## config.mk

```make
export PLATFORM = asap7
export DESIGN_NAME = seq_recall_game
export DESIGN_NICKNAME = d
export VERILOG_FILES = /design/src/rtl/seq_recall_game_pkg.sv /design/src/rtl/seq_recall_game_lfsr16.sv /design/src/rtl/seq_recall_game.sv
export SDC_FILE = /design/constraint.sdc
export NUM_CORES = 1
export LEC_CHECK = 0
export BUFFER_PORTS_ARGS = -buffer_cell BUFx2_ASAP7_75t_R
export CAP_MARGIN = 20
export CORE_UTILIZATION = 35
export CORNER = TC
export CTS_BUF_LIST = BUFx4_ASAP7_75t_R BUFx8_ASAP7_75t_R
export DETAILED_ROUTE_END_ITERATION = 8
export GPL_TIMING_DRIVEN = 0
export SLEW_MARGIN = 30
export SYNTH_ARGS = -nofsm -noshare
export SYNTH_HDL_FRONTEND = slang
export SYNTH_SLANG_ARGS = --single-unit
```

## constraint.sdc

```tcl
# times in ps, capacitances in fF
create_clock -name clk -period 610 [get_ports clk]
set_input_delay 61 -clock clk [delete_from_list [all_inputs] [get_ports clk]]
set_output_delay 61 -clock clk [all_outputs]
set_load 5 [all_outputs]
```

## src/rtl/seq_recall_game_pkg.sv

```systemverilog
// Shared definitions for the sequence-recall game: state encoding, LFSR
// constants and parameter legality limits.
package seq_recall_game_pkg;

    typedef enum logic [2:0] {
        S_IDLE  = 3'd0,
        S_SHOW  = 3'd1,
        S_ENTER = 3'd2,
        S_WIN   = 3'd3,
        S_LOSE  = 3'd4
    } state_t;

    localparam int LFSR_W = 16;
    // Taps x^16 + x^14 + x^13 + x^11 + 1 as state bits 15, 13, 12, 10.
    localparam logic [LFSR_W-1:0] LFSR_TAPS = 16'hB400;

    localparam int DEPTH_MAX = 32;
    localparam int VAL_W_MAX = 8;

    function automatic logic [LFSR_W-1:0] lfsr_next(input logic [LFSR_W-1:0] s);
        return {s[LFSR_W-2:0], ^(s & LFSR_TAPS)};
    endfunction

endpackage

```

## src/rtl/seq_recall_game_lfsr16.sv

```systemverilog
// Free-running 16-bit Fibonacci LFSR; reloads SEED on synchronous reset.
module lfsr16
    import seq_recall_game_pkg::*;
#(
    parameter logic [15:0] SEED = 16'hACE1
) (
    input  logic                clk,
    input  logic                rst,
    output logic [LFSR_W-1:0]   o_state
);

    logic [LFSR_W-1:0] r_state;

    always_ff @(posedge clk) begin
        if (rst) begin
            r_state <= SEED;
        end else begin
            r_state <= lfsr_next(r_state);
        end
    end

    assign o_state = r_state;

endmodule

```

## src/rtl/seq_recall_game.sv

```systemverilog
// Sequence-recall game core: shows DEPTH random values, then checks the
// player's recall entered with inc/submit. All outputs are registered.
module seq_recall_game
    import seq_recall_game_pkg::*;
#(
    parameter int          DEPTH       = 10,
    parameter int          VAL_W       = 5,
    parameter int          SHOW_CYCLES = 50000000,
    parameter logic [15:0] SEED        = 16'hACE1
) (
    input  logic               clk,
    input  logic               rst,
    input  logic               i_go,
    input  logic               i_inc,
    input  logic               i_submit,
    output logic [VAL_W-1:0]   o_show_val,
    output logic               o_show_valid,
    output logic [VAL_W-1:0]   o_guess_val,
    output logic [DEPTH-1:0]   o_progress,
    output logic               o_win,
    output logic               o_lose,
    output logic               o_busy,
    output logic [2:0]         o_dbg_state,
    output logic [LFSR_W-1:0]  o_dbg_lfsr
);

    localparam int IDX_W   = (DEPTH > 1) ? $clog2(DEPTH) : 1;
    localparam int TIMER_W = (SHOW_CYCLES > 1) ? $clog2(SHOW_CYCLES) : 1;
    localparam logic [IDX_W-1:0]   IDX_LAST   = IDX_W'(DEPTH - 1);
    localparam logic [TIMER_W-1:0] TIMER_LAST = TIMER_W'(SHOW_CYCLES - 1);

    if (DEPTH < 1 || DEPTH > DEPTH_MAX) begin : g_bad_depth
        $error("seq_recall_game: DEPTH out of range");
    end
    if (VAL_W < 1 || VAL_W > VAL_W_MAX) begin : g_bad_val_w
        $error("seq_recall_game: VAL_W out of range");
    end
    if (SHOW_CYCLES < 1 || SEED == 16'h0000) begin : g_bad_timing
        $error("seq_recall_game: SHOW_CYCLES or SEED illegal");
    end

    // Handshake: go/inc/submit are single-cycle pulses sampled on the rising
    // edge; every effect is visible on the outputs one clock later.

    logic [LFSR_W-1:0]  w_lfsr;
    logic [VAL_W-1:0]   w_sample;

    lfsr16 #(.SEED(SEED)) u_lfsr (
        .clk     (clk),
        .rst     (rst),
        .o_state (w_lfsr)
    );

    assign w_sample = w_lfsr[VAL_W-1:0];

    state_t              r_state;
    state_t              w_state_next;
    logic [IDX_W-1:0]    r_idx;
    logic [IDX_W-1:0]    w_idx_next;
    logic [TIMER_W-1:0]  r_timer;
    logic [TIMER_W-1:0]  w_timer_next;
    logic [VAL_W-1:0]    r_show_val;
    logic [VAL_W-1:0]    w_show_val_next;
    logic [VAL_W-1:0]    r_guess;
    logic [VAL_W-1:0]    w_guess_next;
    logic [DEPTH-1:0]    r_progress;
    logic [DEPTH-1:0]    w_progress_next;
    logic                r_show_valid;
    logic                r_win;
    logic                r_lose;
    logic                r_busy;
    logic                w_mem_we;
    logic [IDX_W-1:0]    w_mem_addr;
    logic [VAL_W-1:0]    r_mem [DEPTH];

    always_ff @(posedge clk) begin
        if (rst) begin
            r_state <= S_IDLE;
        end else begin
            r_state <= w_state_next;
        end
    end

    always_comb begin
        w_state_next    = r_state;
        w_idx_next      = r_idx;
        w_timer_next    = r_timer;
        w_show_val_next = r_show_val;
        w_guess_next    = r_guess;
        w_progress_next = r_progress;
        w_mem_we        = 1'b0;
        w_mem_addr      = r_idx;

        case (r_state)
            S_IDLE, S_WIN, S_LOSE: begin
                if (i_go) begin
                    w_state_next    = S_SHOW;
                    w_mem_we        = 1'b1;
                    w_mem_addr      = '0;
                    w_show_val_next = w_sample;
                    w_idx_next      = '0;
                    w_timer_next    = '0;
                    w_progress_next = '0;
                    w_guess_next    = '0;
                end
            end
            S_SHOW: begin
                if (r_timer == TIMER_LAST) begin
                    w_timer_next = '0;
                    if (r_idx == IDX_LAST) begin
                        w_state_next    = S_ENTER;
                        w_idx_next      = '0;
                        w_show_val_next = '0;
                        w_guess_next    = '0;
                    end else begin
                        w_idx_next      = r_idx + IDX_W'(1);
                        w_mem_we        = 1'b1;
                        w_mem_addr      = r_idx + IDX_W'(1);
                        w_show_val_next = w_sample;
                    end
                end else begin
                    w_timer_next = r_timer + TIMER_W'(1);
                end
            end
            S_ENTER: begin
                // submit wins over a coincident inc: compare the pre-increment guess
                if (i_submit) begin
                    if (r_guess == r_mem[r_idx]) begin
                        if (r_idx == IDX_LAST) begin
                            w_progress_next = '1;
                            w_state_next    = S_WIN;
                        end else begin
                            w_progress_next[r_idx] = 1'b1;
                            w_idx_next             = r_idx + IDX_W'(1);
                            w_guess_next           = '0;
                        end
                    end else begin
                        w_progress_next = '0;
                        w_state_next    = S_LOSE;
                    end
                end else if (i_inc) begin
                    w_guess_next = r_guess + VAL_W'(1);
                end
            end
            default: begin
                w_state_next = S_IDLE;
            end
        endcase
    end

    always_ff @(posedge clk) begin
        if (rst) begin
            r_idx        <= '0;
            r_timer      <= '0;
            r_show_val   <= '0;
            r_guess      <= '0;
            r_progress   <= '0;
            r_show_valid <= 1'b0;
            r_win        <= 1'b0;
            r_lose       <= 1'b0;
            r_busy       <= 1'b0;
        end else begin
            r_idx        <= w_idx_next;
            r_timer      <= w_timer_next;
            r_show_val   <= w_show_val_next;
            r_guess      <= w_guess_next;
            r_progress   <= w_progress_next;
            r_show_valid <= (w_state_next == S_SHOW);
            r_win        <= (w_state_next == S_WIN);
            r_lose       <= (w_state_next == S_LOSE);
            r_busy       <= (w_state_next == S_SHOW) || (w_state_next == S_ENTER);
        end
    end

    // Sequence storage needs no reset: every slot is written before it is read.
    always_ff @(posedge clk) begin
        if (!rst && w_mem_we) begin
            r_mem[w_mem_addr] <= w_sample;
        end
    end

    assign o_show_val   = r_show_val;
    assign o_show_valid = r_show_valid;
    assign o_guess_val  = r_guess;
    assign o_progress   = r_progress;
    assign o_win        = r_win;
    assign o_lose       = r_lose;
    assign o_busy       = r_busy;
    assign o_dbg_state  = r_state;
    assign o_dbg_lfsr   = w_lfsr;

endmodule

```

== Word-level counts from Yosys, hierarchy flattened ==
Memory sizes are Yosys's and may differ from the RTL's. A register that Yosys moved wholly into a read port is not among the register bits.
Index checks and enable logic that the tools add are counted.
Operators by class
  add/subtract/negate cells: 3
  $mul: 0
  divide/modulo/power cells: 0
  $lt $le $gt $ge: 2
  equality and inequality tests: 19
  shifts and indexed selects: 0
  mux-type cells: 46
  bitwise logic cells: 1
  reduce and logical (&&, ||, !) cells: 15
Operator list (number)
  two-way mux 26 bit: 2
  case mux 26 bit (2 select lines): 1
  two-way mux 5 bit: 10
  two-way mux 10 bit: 4
  two-way mux 4 bit: 9
  adder 26 x 1 -> 26 bit, second input constant: 1
  equality test 26 bit, second input constant: 1
  case mux 10 bit (2 select lines): 1
  two-way mux 3 bit: 6
  parity 16 bit: 1
  case mux 5 bit (3 select lines): 1
  equality test 3 x 2 -> 1 bit, second input constant: 4
  case mux 4 bit (3 select lines): 1
  inequality test 2 bit, second input constant: 5
  OR 10 bit: 1
  case mux 5 bit (2 select lines): 1
  inequality test 3 bit, second input constant: 3
  case mux 3 bit (3 select lines): 1
  case mux 4 bit (2 select lines): 1
  AND reduction 7 bit: 1
  equality test 3 x 1 -> 1 bit, second input constant: 2
  equality test 3 bit, second input constant: 2
  two-way mux 1 bit: 6
  AND reduction 3 bit: 2
  other kinds (17): 19
Word-level totals
  bits in registers: 73
  bits in latches: 0
  memory bits (writable): 50
  ROM bits: 0
  word-level logic and storage cells: 98
  memories kept: 1
Memory list
  r_mem: depth 10, width 5, rd ports 1, clocked after memory_dff 1, write ports 1, RTL line seq_recall_game.sv:74  | logic [VAL_W-1:0] r_mem [DEPTH];

== Longest topological paths before layout ==
Gate-level depths: netlist (run 1).
  depth in word-level cells: 9
  mapped depth: 12
  mapped depth without buffers: 9

== Cells and area by module ==
From an unflattened synthesis (run 1), not the netlist that was laid out.
Unflattened totals
  cells, all modules: 755
  area, all modules: 94.143 um2
Modules (own cells, without submodules)
  seq_recall_game: times used 1, cells each 702, area an instance 86.576 um2, seq. area each 32.076 um2
  lfsr16: times used 1, cells each 53, area an instance 7.567 um2, seq. area each 4.666 um2

== Worst setup path before layout (run 1) ==
No wires, ideal clock.
  kind: flip-flop to flip-flop
  from: register r_timer[0]
  to: register r_timer[23]
  data arrival time: 446.0 ps
  path slack: 149.1 ps
  stages on the path, launching flop included: 10
  clock period less this slack: 460.9 ps
  cell sequence: DFFHQNx1 OR3x2 OR4x2 OR4x1 OR3x1 OR3x2 OR3x2 OR5x1 XOR2x2 AND2x4
Between the ends
  longest elaborated chain between the ends: 3
  elaborated cells between the ends (all ways): 4
  those cells by class: add/sub: 1; eq/ne: 1; mux: 2
RTL lines
  from (decl): RTL line seq_recall_game.sv:60  | logic [TIMER_W-1:0] r_timer;
  from (signal assigned): RTL line seq_recall_game.sv:164  | r_timer <= w_timer_next;
  adder 26 x 1 -> 26 bit or equality test 26 bit (tied branches): RTL line seq_recall_game.sv:122, seq_recall_game.sv:108
  two-way mux 26 bit (*): RTL line seq_recall_game.sv:108  | if (r_timer == TIMER_LAST) begin
  case mux 26 bit (2 select lines) (*): RTL line seq_recall_game.sv:94  | case (r_state)
Every way passes the cells marked *; elsewhere a longest branch is shown, timed or not.
A chain may end at the register's enable or synchronous reset.

== Worst setup path after layout (run 1) ==
  from: register r_timer[0]
  to: memory r_mem[6][4]
Between the ends
  longest elaborated chain between the ends: 6
  elaborated cells between the ends (all ways): 8
  those cells by class: eq/ne: 1; mux: 6; reduce/logical: 1
RTL lines
  equality test 26 bit (*): RTL line seq_recall_game.sv:108
  two-way mux 1 bit: RTL line seq_recall_game.sv:108
  case mux 1 bit (2 select lines): RTL line seq_recall_game.sv:94
  logical AND 1 bit: RTL line seq_recall_game.sv:177  | if (!rst && w_mem_we) begin
  two-way mux 1 bit: RTL line seq_recall_game.sv:177
  two-way mux 1 bit (not written as such): RTL line seq_recall_game.sv:178  | r_mem[w_mem_addr] <= w_sample;
  to (decl): RTL line seq_recall_game.sv:74
Marked as above.

==> flow_summary.toml, run 1 <==
[clock_network]
clk_pin_slew_ps = 17
clk_latency_ps = 80
cts-resized-gates = 0
clock-sinks = 126
tritoncts.num_buffers = 17
clock_path_buffers = 2
cts_hold_buf = 0
cts_max_level = 4
tritoncts = "built"
cts_setup_buffers = 0
ctsRootBufferMaster = "BUFx4"

[die]
initial_core_util = 0.357
rows = 59
die_h_um = 18.2
die_width_um = 18.2
coreArea_sq_um = 258
pin_count = 48
die_area_sq_um = 332

[run]
max_cap_viol_count = 0

[sta]
worst_pin_slew_ps = 81.7
fin_crit_sh = 0.799
drv_slew = 0
setup_ws_ps = 123
relSlewSlack = 0.745
rsz0062_at_grt = "false"
setup_tns_ps = 0
min_period_ps = 487
fmax_ghz = 2.05
finalHoldViolCount = 0
hold_slack_ps = 26.6
finalSetupViolations = 0
skew_ps = 5.59

[global_routing]
gr-total-overflow = 0
grt.total_usage = 0.0711
grt_pass1_vias = 5862
grt_max_degree = 17
grt_pass1_wl_um = 2980

[placement]
postPlaceCellArea_sq_um = 99.0
gp_congestion = 0.590
portBuffers = 46
placed_cells_incl_taps = 909
place_ws_ps = 130
hpwlAfterDp_um = 1390

[logic_synthesis]
yosys_warnings = 1
synth_adder_area_share = 0
synthDistinctLibCells = 33
synth_xor_area_frac = 0.0330
syn_area_sq_um = 92.2
post_synth.cell_area_avg_sq_um = 0.124
synth-simple-area-share = 0.258
ys_seq_area_frac = 0.398
synth_compound_area_frac = 0.234
synth_comb_area_leader = "simple AND/OR/NAND/NOR gates"
ys_ff_latch = 126
netlist_instances = 745
syn_nets = 750

[cells_and_area]
final_cell_count_no_fill = 941
utilization = 0.401
area_growth_pct = 12.3
nets = 815
design_area_sq_um = 104
drive_gt1_frac = 0.341
layout_common_cells = "DFFHQNx1, INVx1, BUFx2"
antenna_cells = 0
layout_commonest_cell = "DFFHQNx1"

[critical_path]
worst_setup_path_start_kind = "register"
cp_max_fo = 10
slowest_stage = "AND5x1"
cpPeakStageDelay_ps = 69
worstPathArrival_ps = 557
critical_path_required_ps = 680
critPathCaptureType = "register"
crit_type = "reg -> reg"
path_cells = "OR3x2 -> NOR3x1 -> AND5x1 -> AND2x2 -> AO221x1 -> AO21x1 -> AND3x1 -> BUFx2 -> BUFx2 -> AND3x1 -> AOI21x1"

[route]
drtIter0Drc = 142
drc = 0
first_pass_iters = 4
wirelength_um = 1900
vias = 6512
wl_per_cell_um = 2.02
via_per_inst = 6.92
drtAntennaViolNets = 0

[pwr]
power_uw = 620
powerDensity_nw_per_um2 = 5990
peakVddDrop_mv = 2.21
leakagePower_nw = 97.2

[hold_path]
hp-class = "in -> reg"

[status]
status = "finished clean"
==> path summary, 6_finish.rpt <==
path         slack [ps]                 end  cells after the start               from
max reg2reg         123         r_mem[6][4]                     11         r_timer[0]
max                 123         r_mem[6][4]                     11         r_timer[0]
min                  27            register                      3                rst
min reg2reg          50  u_lfsr.o_state[10]                      1  u_lfsr.o_state[9]
==> cell families (layout without fill, tap and decap cells) <==
kind of cell | count (synthesis) | after routing
compound gates | 199 | 199
simple gates | 264 | 264
xor+xnor | 19 | 19
flops | 126 | 126
buf+inv | 137 | 215
==> power breakdown <==
part | leakage (nW) | internal [mW] | total, mW | switching, mW
combinational | 63.6 | 0.0562 | 0.116 | 0.0602
clock | 5.74 | 0.107 | 0.219 | 0.112
sequential | 27.9 | 0.275 | 0.285 | 0.00987
==> per-layer routing <==
metal | wire length, um | vias to the layer above | global-route usage | share of wire
M1 | - | 2615 | - | -
M2 | 863 | 3588 | 0.181 | 0.45
M3 | 854 | 269 | 0.129 | 0.45
M4 | 141 | 40 | 0.0205 | 0.074
M5 | 42 | 0 | 0.0201 | 0.022
M6 | 0 | 0 | 0 | 0
M7 | 0 | - | 0 | 0
==> Yosys cell counts <==
| cell | n | area (sq um) |
|---|---|---|
| AO32x1 | 5 | 0.583 |
| OA21x2 | 67 | 6.84 |
| AO31x2 | 2 | 0.467 |
| AND2x2 | 36 | 3.15 |
| INVx1 | 100 | 4.37 |
| OR5x1 | 3 | 0.350 |
| OAI21x1 | 7 | 0.816 |
| NAND2x1 | 82 | 7.17 |
| DFFHQNx1 | 126 | 36.7 |
| AND2x4 | 2 | 0.292 |
| OR2x2 | 6 | 0.525 |
| AO221x1 | 1 | 0.146 |
| AO21x1 | 48 | 4.20 |
| BUFx2 | 37 | 2.70 |
| NOR2x1 | 29 | 2.54 |
| AND3x1 | 33 | 2.89 |
| XNOR2x2 | 9 | 1.44 |
| OA31x2 | 3 | 0.656 |
| OR2x4 | 1 | 0.117 |
| OA211x2 | 23 | 2.68 |
| XOR2x2 | 10 | 1.60 |
| AND4x1 | 4 | 0.408 |
| AOI221x1 | 1 | 0.204 |
| AND5x1 | 2 | 0.233 |
| NAND3x1 | 1 | 0.160 |
| OR3x2 | 3 | 0.306 |
| OR4x2 | 3 | 0.350 |
| NOR3x1 | 1 | 0.160 |
| AOI22x1 | 2 | 0.292 |
| OR4x1 | 5 | 0.510 |
| OA33x2 | 1 | 0.146 |
| OR3x1 | 53 | 4.64 |
| AOI21x1 | 39 | 4.55 |
==> critical path: cells and delay by family, from the launching register on <==
kind	cells	cell delay, ps
AO/OA/AOI/OAI	3	84
buffers and inverters	2	75
flip-flops	1	66
AND/OR/NAND/NOR	6	246
==> state kept, by name (all words and copies together) (netlist names), named ones only <==
register        cells
u_lfsr.o_state     16
o_guess_val         5
o_show_valid        1
o_win               1
o_show_val          5
o_progress         10
o_busy              1
o_dbg_state         3
r_mem              50
r_timer            26
r_idx               4
==> layout make-up <==
| cell class | count | area (sq um) |
|---|---|---|
| buffer | 37 | 2.70 |
| tap | 118 | 3.44 |
| fill | 1318 | 154 |
| sequential | 126 | 36.7 |
| clock inverter | 14 | 1.57 |
| clock buffer | 18 | 3.00 |
| multi-input combinational | 482 | 48.4 |
| timing repair buffer | 46 | 3.35 |
| inverter | 100 | 4.37 |
No activity file was read; power rests on OpenSTA's default activity.
==> run 2, diff against run 1 <==
- ABC_AREA: unset -> 1
- clock period: 610 -> 490 ps (I/O delays scaled with it)
==> run 2 against run 1 <==
Against the previous run: total power grew 24%; core utilization shrank 0.78 points; critical path depth unchanged; maximum frequency is 19% higher; sequential share of layout area fell by 4.3 points; clock skew grew 0.12 ps; clock power rose by 27%.
==> flow_summary.toml, run 2 <==
[status]
status = "finished clean"

[global_routing]
gr-total-overflow = 0
use_m4 = 0.0194
grt_max_degree = 17
m3_usage = 0.135
grt.busiest_layer = "M2"
grt.total_usage = 0.0717
grt_use_m2 = 0.178
grt_pass1_vias = 6610
grt_pass1_wl_um = 3420

[logic_synthesis]
post-synth-top-count-cell = "INVx1"
netlist_instances = 840
post_synth.cell_area_avg_sq_um = 0.126
yosys_warnings = 1
syn_nets = 845
ys_ff_latch = 126
ys_top_cells_by_area = "DFFHQNx1, OAI21x1, AOI21x1, INVx1, NOR2x1"
synthDistinctLibCells = 44
ys_seq_area_frac = 0.346
async_flop_share = 0
synth_common_cells = "INVx1, DFFHQNx1, OAI21x1"
yosysTopAreaCell = "DFFHQNx1"
synth-main-ff-cell = "DFFHQNx1"
syn_area_sq_um = 106
yosysTopAreaCellShare = 0.346

[pwr]
powerDensity_nw_per_um2 = 6510
power_uw = 767
peakVddDrop_mv = 2.20
leakagePower_nw = 107

[critical_path]
path_cells = "NOR2x1 -> AND3x1 -> AND3x1 -> AOI21x1 -> OAI21x1 -> OAI21x1 -> INVx2 -> NOR2x2 -> INVx5 -> NOR3x1 -> NOR2x2"
cp_max_fo = 10
critical_path_required_ps = 555
rrSetupSlack_ps = 81
cpPeakStageDelay_ps = 70
crit_type = "reg -> reg"
worstPathArrival_ps = 474
critPathCaptureType = "register"
worst_setup_path_start_kind = "register"
slowest_stage = "DFFHQNx1"

[sta]
rsz0062_at_grt = "false"
finalSetupViolations = 0
worst_pin_slew_ps = 104
finalHoldViolCount = 0
fmax_ghz = 2.45
hold_slack_ps = 11.5
setup_tns_ps = 0
fin_crit_sh = 0.834
skew_ps = 5.71
relSlewSlack = 0.676
drv_slew = 0
min_period_ps = 409

[route]
wl_m2_um = 970
first_pass_iters = 4
wirelength_um = 2160
drtIter0Drc = 112
drtAntennaViolNets = 0
m4_length_um = 131
m3_length_um = 1020
via_per_inst = 6.67
drc = 0
wl_per_cell_um = 2.06
vias = 6999

[die]
coreArea_sq_um = 300
die_area_sq_um = 377
rows = 64
pin_count = 48
die_width_um = 19.4
die_h_um = 19.4
initial_core_util = 0.354

[clock_network]
cts_max_level = 4
tritoncts.num_buffers = 17
clk_latency_ps = 81
ctsRootBufferMaster = "BUFx4"
cts-resized-gates = 0
clock_path_buffers = 2
clk_pin_slew_ps = 17
tritoncts = "built"
clock-sinks = 126

[placement]
gp_congestion = 0.569
portBuffers = 46
hpwlAfterDp_um = 1630

[cells_and_area]
layout_commonest_cell = "INVx1"
largest_register = "r_mem"
nets = 913
drive_gt1_frac = 0.255
largest_register_ff_count = 50
antenna_cells = 0
area_growth_pct = 11.1
layout_common_cells = "INVx1, DFFHQNx1, OAI21x1"

[hold_path]
hp-class = "in -> reg"

[run]
max_cap_viol_count = 0
==> run 2: layer usage <==
layer / share of wire / vias to the layer above
M6: 0 / 0
M3: 0.47 / 253
M5: 0.018 / 0
M4: 0.061 / 48
M2: 0.45 / 3833
M7: 0 / -
M1: - / 2865
==> run 2: path summary, 6_finish.rpt <==
kind                                          from                  to  cells past startpoint
worst max-delay path                   r_timer[22]         r_mem[3][2]                     11
worst min register to register  u_lfsr.o_state[14]  u_lfsr.o_state[15]                      1
worst max register to register         r_timer[22]         r_mem[3][2]                     11
worst min-delay path                          i_go       o_progress[1]                      3
==> run 2: cell type report <==
class / instances / area, sq um
Tap cell: 128 / 3.73
Clock inverter: 12 / 1.05
Buffer: 34 / 3.60
Clock buffer: 20 / 3.43
Inverter: 152 / 7.07
Sequential cell: 126 / 36.7
Multi-Input combinational cell: 528 / 58.7
Fill cell: 1525 / 182
Timing Repair Buffer: 49 / 3.57
==> run 2: metrics by stage <==
step / cell area, sq um / util / setup slack (ps) / instances
after detailed placement: 113 / 0.378 / 82.1 / 1014
after global placement: 113 / 0.378 / 82.1 / 1014
after floorplan: 106 / - / 117 / 840
after CTS: 118 / 0.394 / 82.1 / 1049
final: 118 / 0.394 / 81.1 / 1049
after global routing: 118 / 0.394 / 66.1 / 1049
==> run 2: cells by family after synthesis <==
family	Yosys count	synth area share
compound gates	241	0.255
simple gates	274	0.278
xor+xnor	13	0.0196
flops	126	0.346
buf+inv	186	0.101
==> run 2: worst max-delay path, delay by kind of cell, from the launching register on <==
family / cells / cell delay [ps]
DFF: 1 / 70
and+or+nand+nor: 6 / 169
buffers and inverters: 2 / 55
AOI/OAI and AO/OA: 3 / 88
==> run 2: what timing repair did <==
action	in CTS	in global routing
hold endpoints to repair	4	0
setup buffers	0	0
hold buffers	3	0
endpoints found under the setup margin	0	0
==> run 2: power by group <==
group | internal, mW | switching (mW)
combinational | 0.0555 | 0.0939
clock | 0.146 | 0.132
sequential | 0.329 | 0.0111
total | 0.530 | 0.237
==> run 3, diff against run 2 <==
- clock period: 490 -> 340 ps (I/O delays scaled with it)
==> run 3 against run 2 <==
Against the previous run: the run now ends with negative setup slack unresolved; non-clock buffer count is 80 higher; critical path depth is 1 higher; design area is 12% higher; via count is 6.6% higher; register-to-register slack worse by 96 ps; sequential power is 44% higher; first-iteration DRC count is 34% higher; clock power is 45% higher; total power is 52% higher; final cell count is 7.8% higher; combinational power is 83% higher; maximum frequency is 15% higher; largest power group unchanged.
==> flow_summary.toml, run 3 (synthesized netlist as in run 2, its figures left out) <==
[route]
wirelength_um = 2330
drc = 0
drtAntennaViolNets = 0
via_per_inst = 6.60
m3_length_um = 1100
drtIter0Drc = 150
wl_per_cell_um = 2.06
wl_m2_um = 1030
first_pass_iters = 3
m4_length_um = 154
vias = 7463

[die]
rows = 64
pin_count = 48
die_width_um = 19.4
initial_core_util = 0.354
die_area_sq_um = 377
coreArea_sq_um = 300
die_h_um = 19.4

[sta]
min_period_ps = 355
finalHoldViolCount = 0
setup_tns_ps = -457
fin_crit_sh = 1.04
worst_pin_slew_ps = 127
skew_ps = 5.39
fmax_ghz = 2.82
rsz0062_at_grt = "true"
setup_ws_ps = -14.8
finalSetupViolations = 66
relSlewSlack = 0.602
drv_slew = 0

[status]
status = "complete, but fails checks"
violations = "negative setup slack"

[critical_path]
critical_path_required_ps = 406
critPathTopFamily = "simple AND/OR/NAND/NOR gates"
cp_num_buf_inv = 3
worstPathArrival_ps = 421
critPathCaptureType = "register"
cp_max_fo = 8
slowest_stage = "DFFHQNx1"
path_cells = "BUFx6f -> INVx8 -> BUFx12f -> NAND2x2 -> AO21x1 -> NAND2x1 -> AOI21x1 -> XOR2x2 -> NAND3x2 -> OAI21x1 -> AND3x4 -> AND2x4"
cpPeakStageDelay_ps = 53
crit_type = "reg -> reg"
worst_setup_path_start_kind = "register"

[placement]
hpwlAfterDp_um = 1630
placed_cells_incl_taps = 1014
gp_congestion = 0.568
portBuffers = 46

[hold_path]
hp-class = "in -> reg"
min-delay-start = "rst"

[global_routing]
grt.total_usage = 0.0758
gr-total-overflow = 0
grt_max_degree = 17
grt_pass1_vias = 6807
grt_pass1_wl_um = 3580

[pwr]
powerDensity_nw_per_um2 = 8860
leakagePower_nw = 133
peakVddDrop_mv = 3.68

[clock_network]
clock_path_buffers = 2
clock-sinks = 126
tritoncts = "built"
clk_pin_slew_ps = 17
tritoncts.num_buffers = 17
cts_max_level = 4
ctsRootBufferMaster = "BUFx4"
clk_latency_ps = 80

[cells_and_area]
antenna_cells = 0
largest_register = "r_mem"
regArea_sq_um = 36.8
layout_common_cells = "INVx1, DFFHQNx1, OAI21x1"
drive_gt1_frac = 0.356
nets = 995
largest_register_ff_count = 50
final_cell_count_no_fill = 1131
nFillCells = 1511
multi_input_area_sq_um = 62.3
layout_commonest_cell = "INVx1"
utilization = 0.439
area_growth_pct = 24.0

[run]
max_cap_viol_count = 0
==> run 3: through the flow <==
step                worst slack (ps)  power [mW]  hold slack, ps  instance area [sq um]
CTS                            -19.2        1.16            6.78                    127
global route                   -27.9        1.20            5.75                    132
global placement               -71.6       0.722            50.6                    114
floorplan                      -32.7       0.690            47.7                    107
finish                         -14.8        1.17            10.1                    132
detailed placement             -73.4       0.723            50.4                    114
==> run 3: repair_timing <==
item / 4_1_cts / 5_1_grt
hold buffers: 2 / 0
gates resized for setup: 68 / 43
pin swaps: 69 / 50
setup buffers: 52 / 25
endpoints found under the setup margin: 101 / 88
gates cloned: 4 / 6
hold endpoints to repair: 4 / 0
==> run 3: cell type report <==
type                       count  share of cell area
multi-input combinational    529               0.473
sequential                   126               0.279
timing repair buffer         130              0.0931
inverter                     152              0.0567
buffer                        33              0.0350
tap                          128              0.0284
clock buffer                  20              0.0260
clock inverter                12             0.00797
timing repair inverter         1            0.000665
==> run 3: layer usage <==
layer,share of wire,vias to the layer above,global-route usage
M7,0,-,0
M6,0,0,0
M5,0.018,0,0.0171
M4,0.066,47,0.0217
M3,0.47,280,0.141
M2,0.44,4116,0.189
M1,-,3020,-
==> run 3: final timing paths <==
path                       end  slack, ps  cells past startpoint
min          u_lfsr.o_state[1]         10                      4
min reg2reg  u_lfsr.o_state[7]         51                      1
max reg2reg      o_progress[5]        -15                     12
max              o_progress[5]        -15                     12
==> run 3: tightest hold or removal path: stages <==
cell and delay [ps]:
BUFx2 15, BUFx6f 17, BUFx2 24, NOR2x1 11
==> run 3: where the power goes <==
part / leakage, nW / internal (mW) / switching (mW)
registers: 27.9 / 0.474 / 0.0148
logic: 99.1 / 0.117 / 0.157
clock network: 5.88 / 0.210 / 0.193
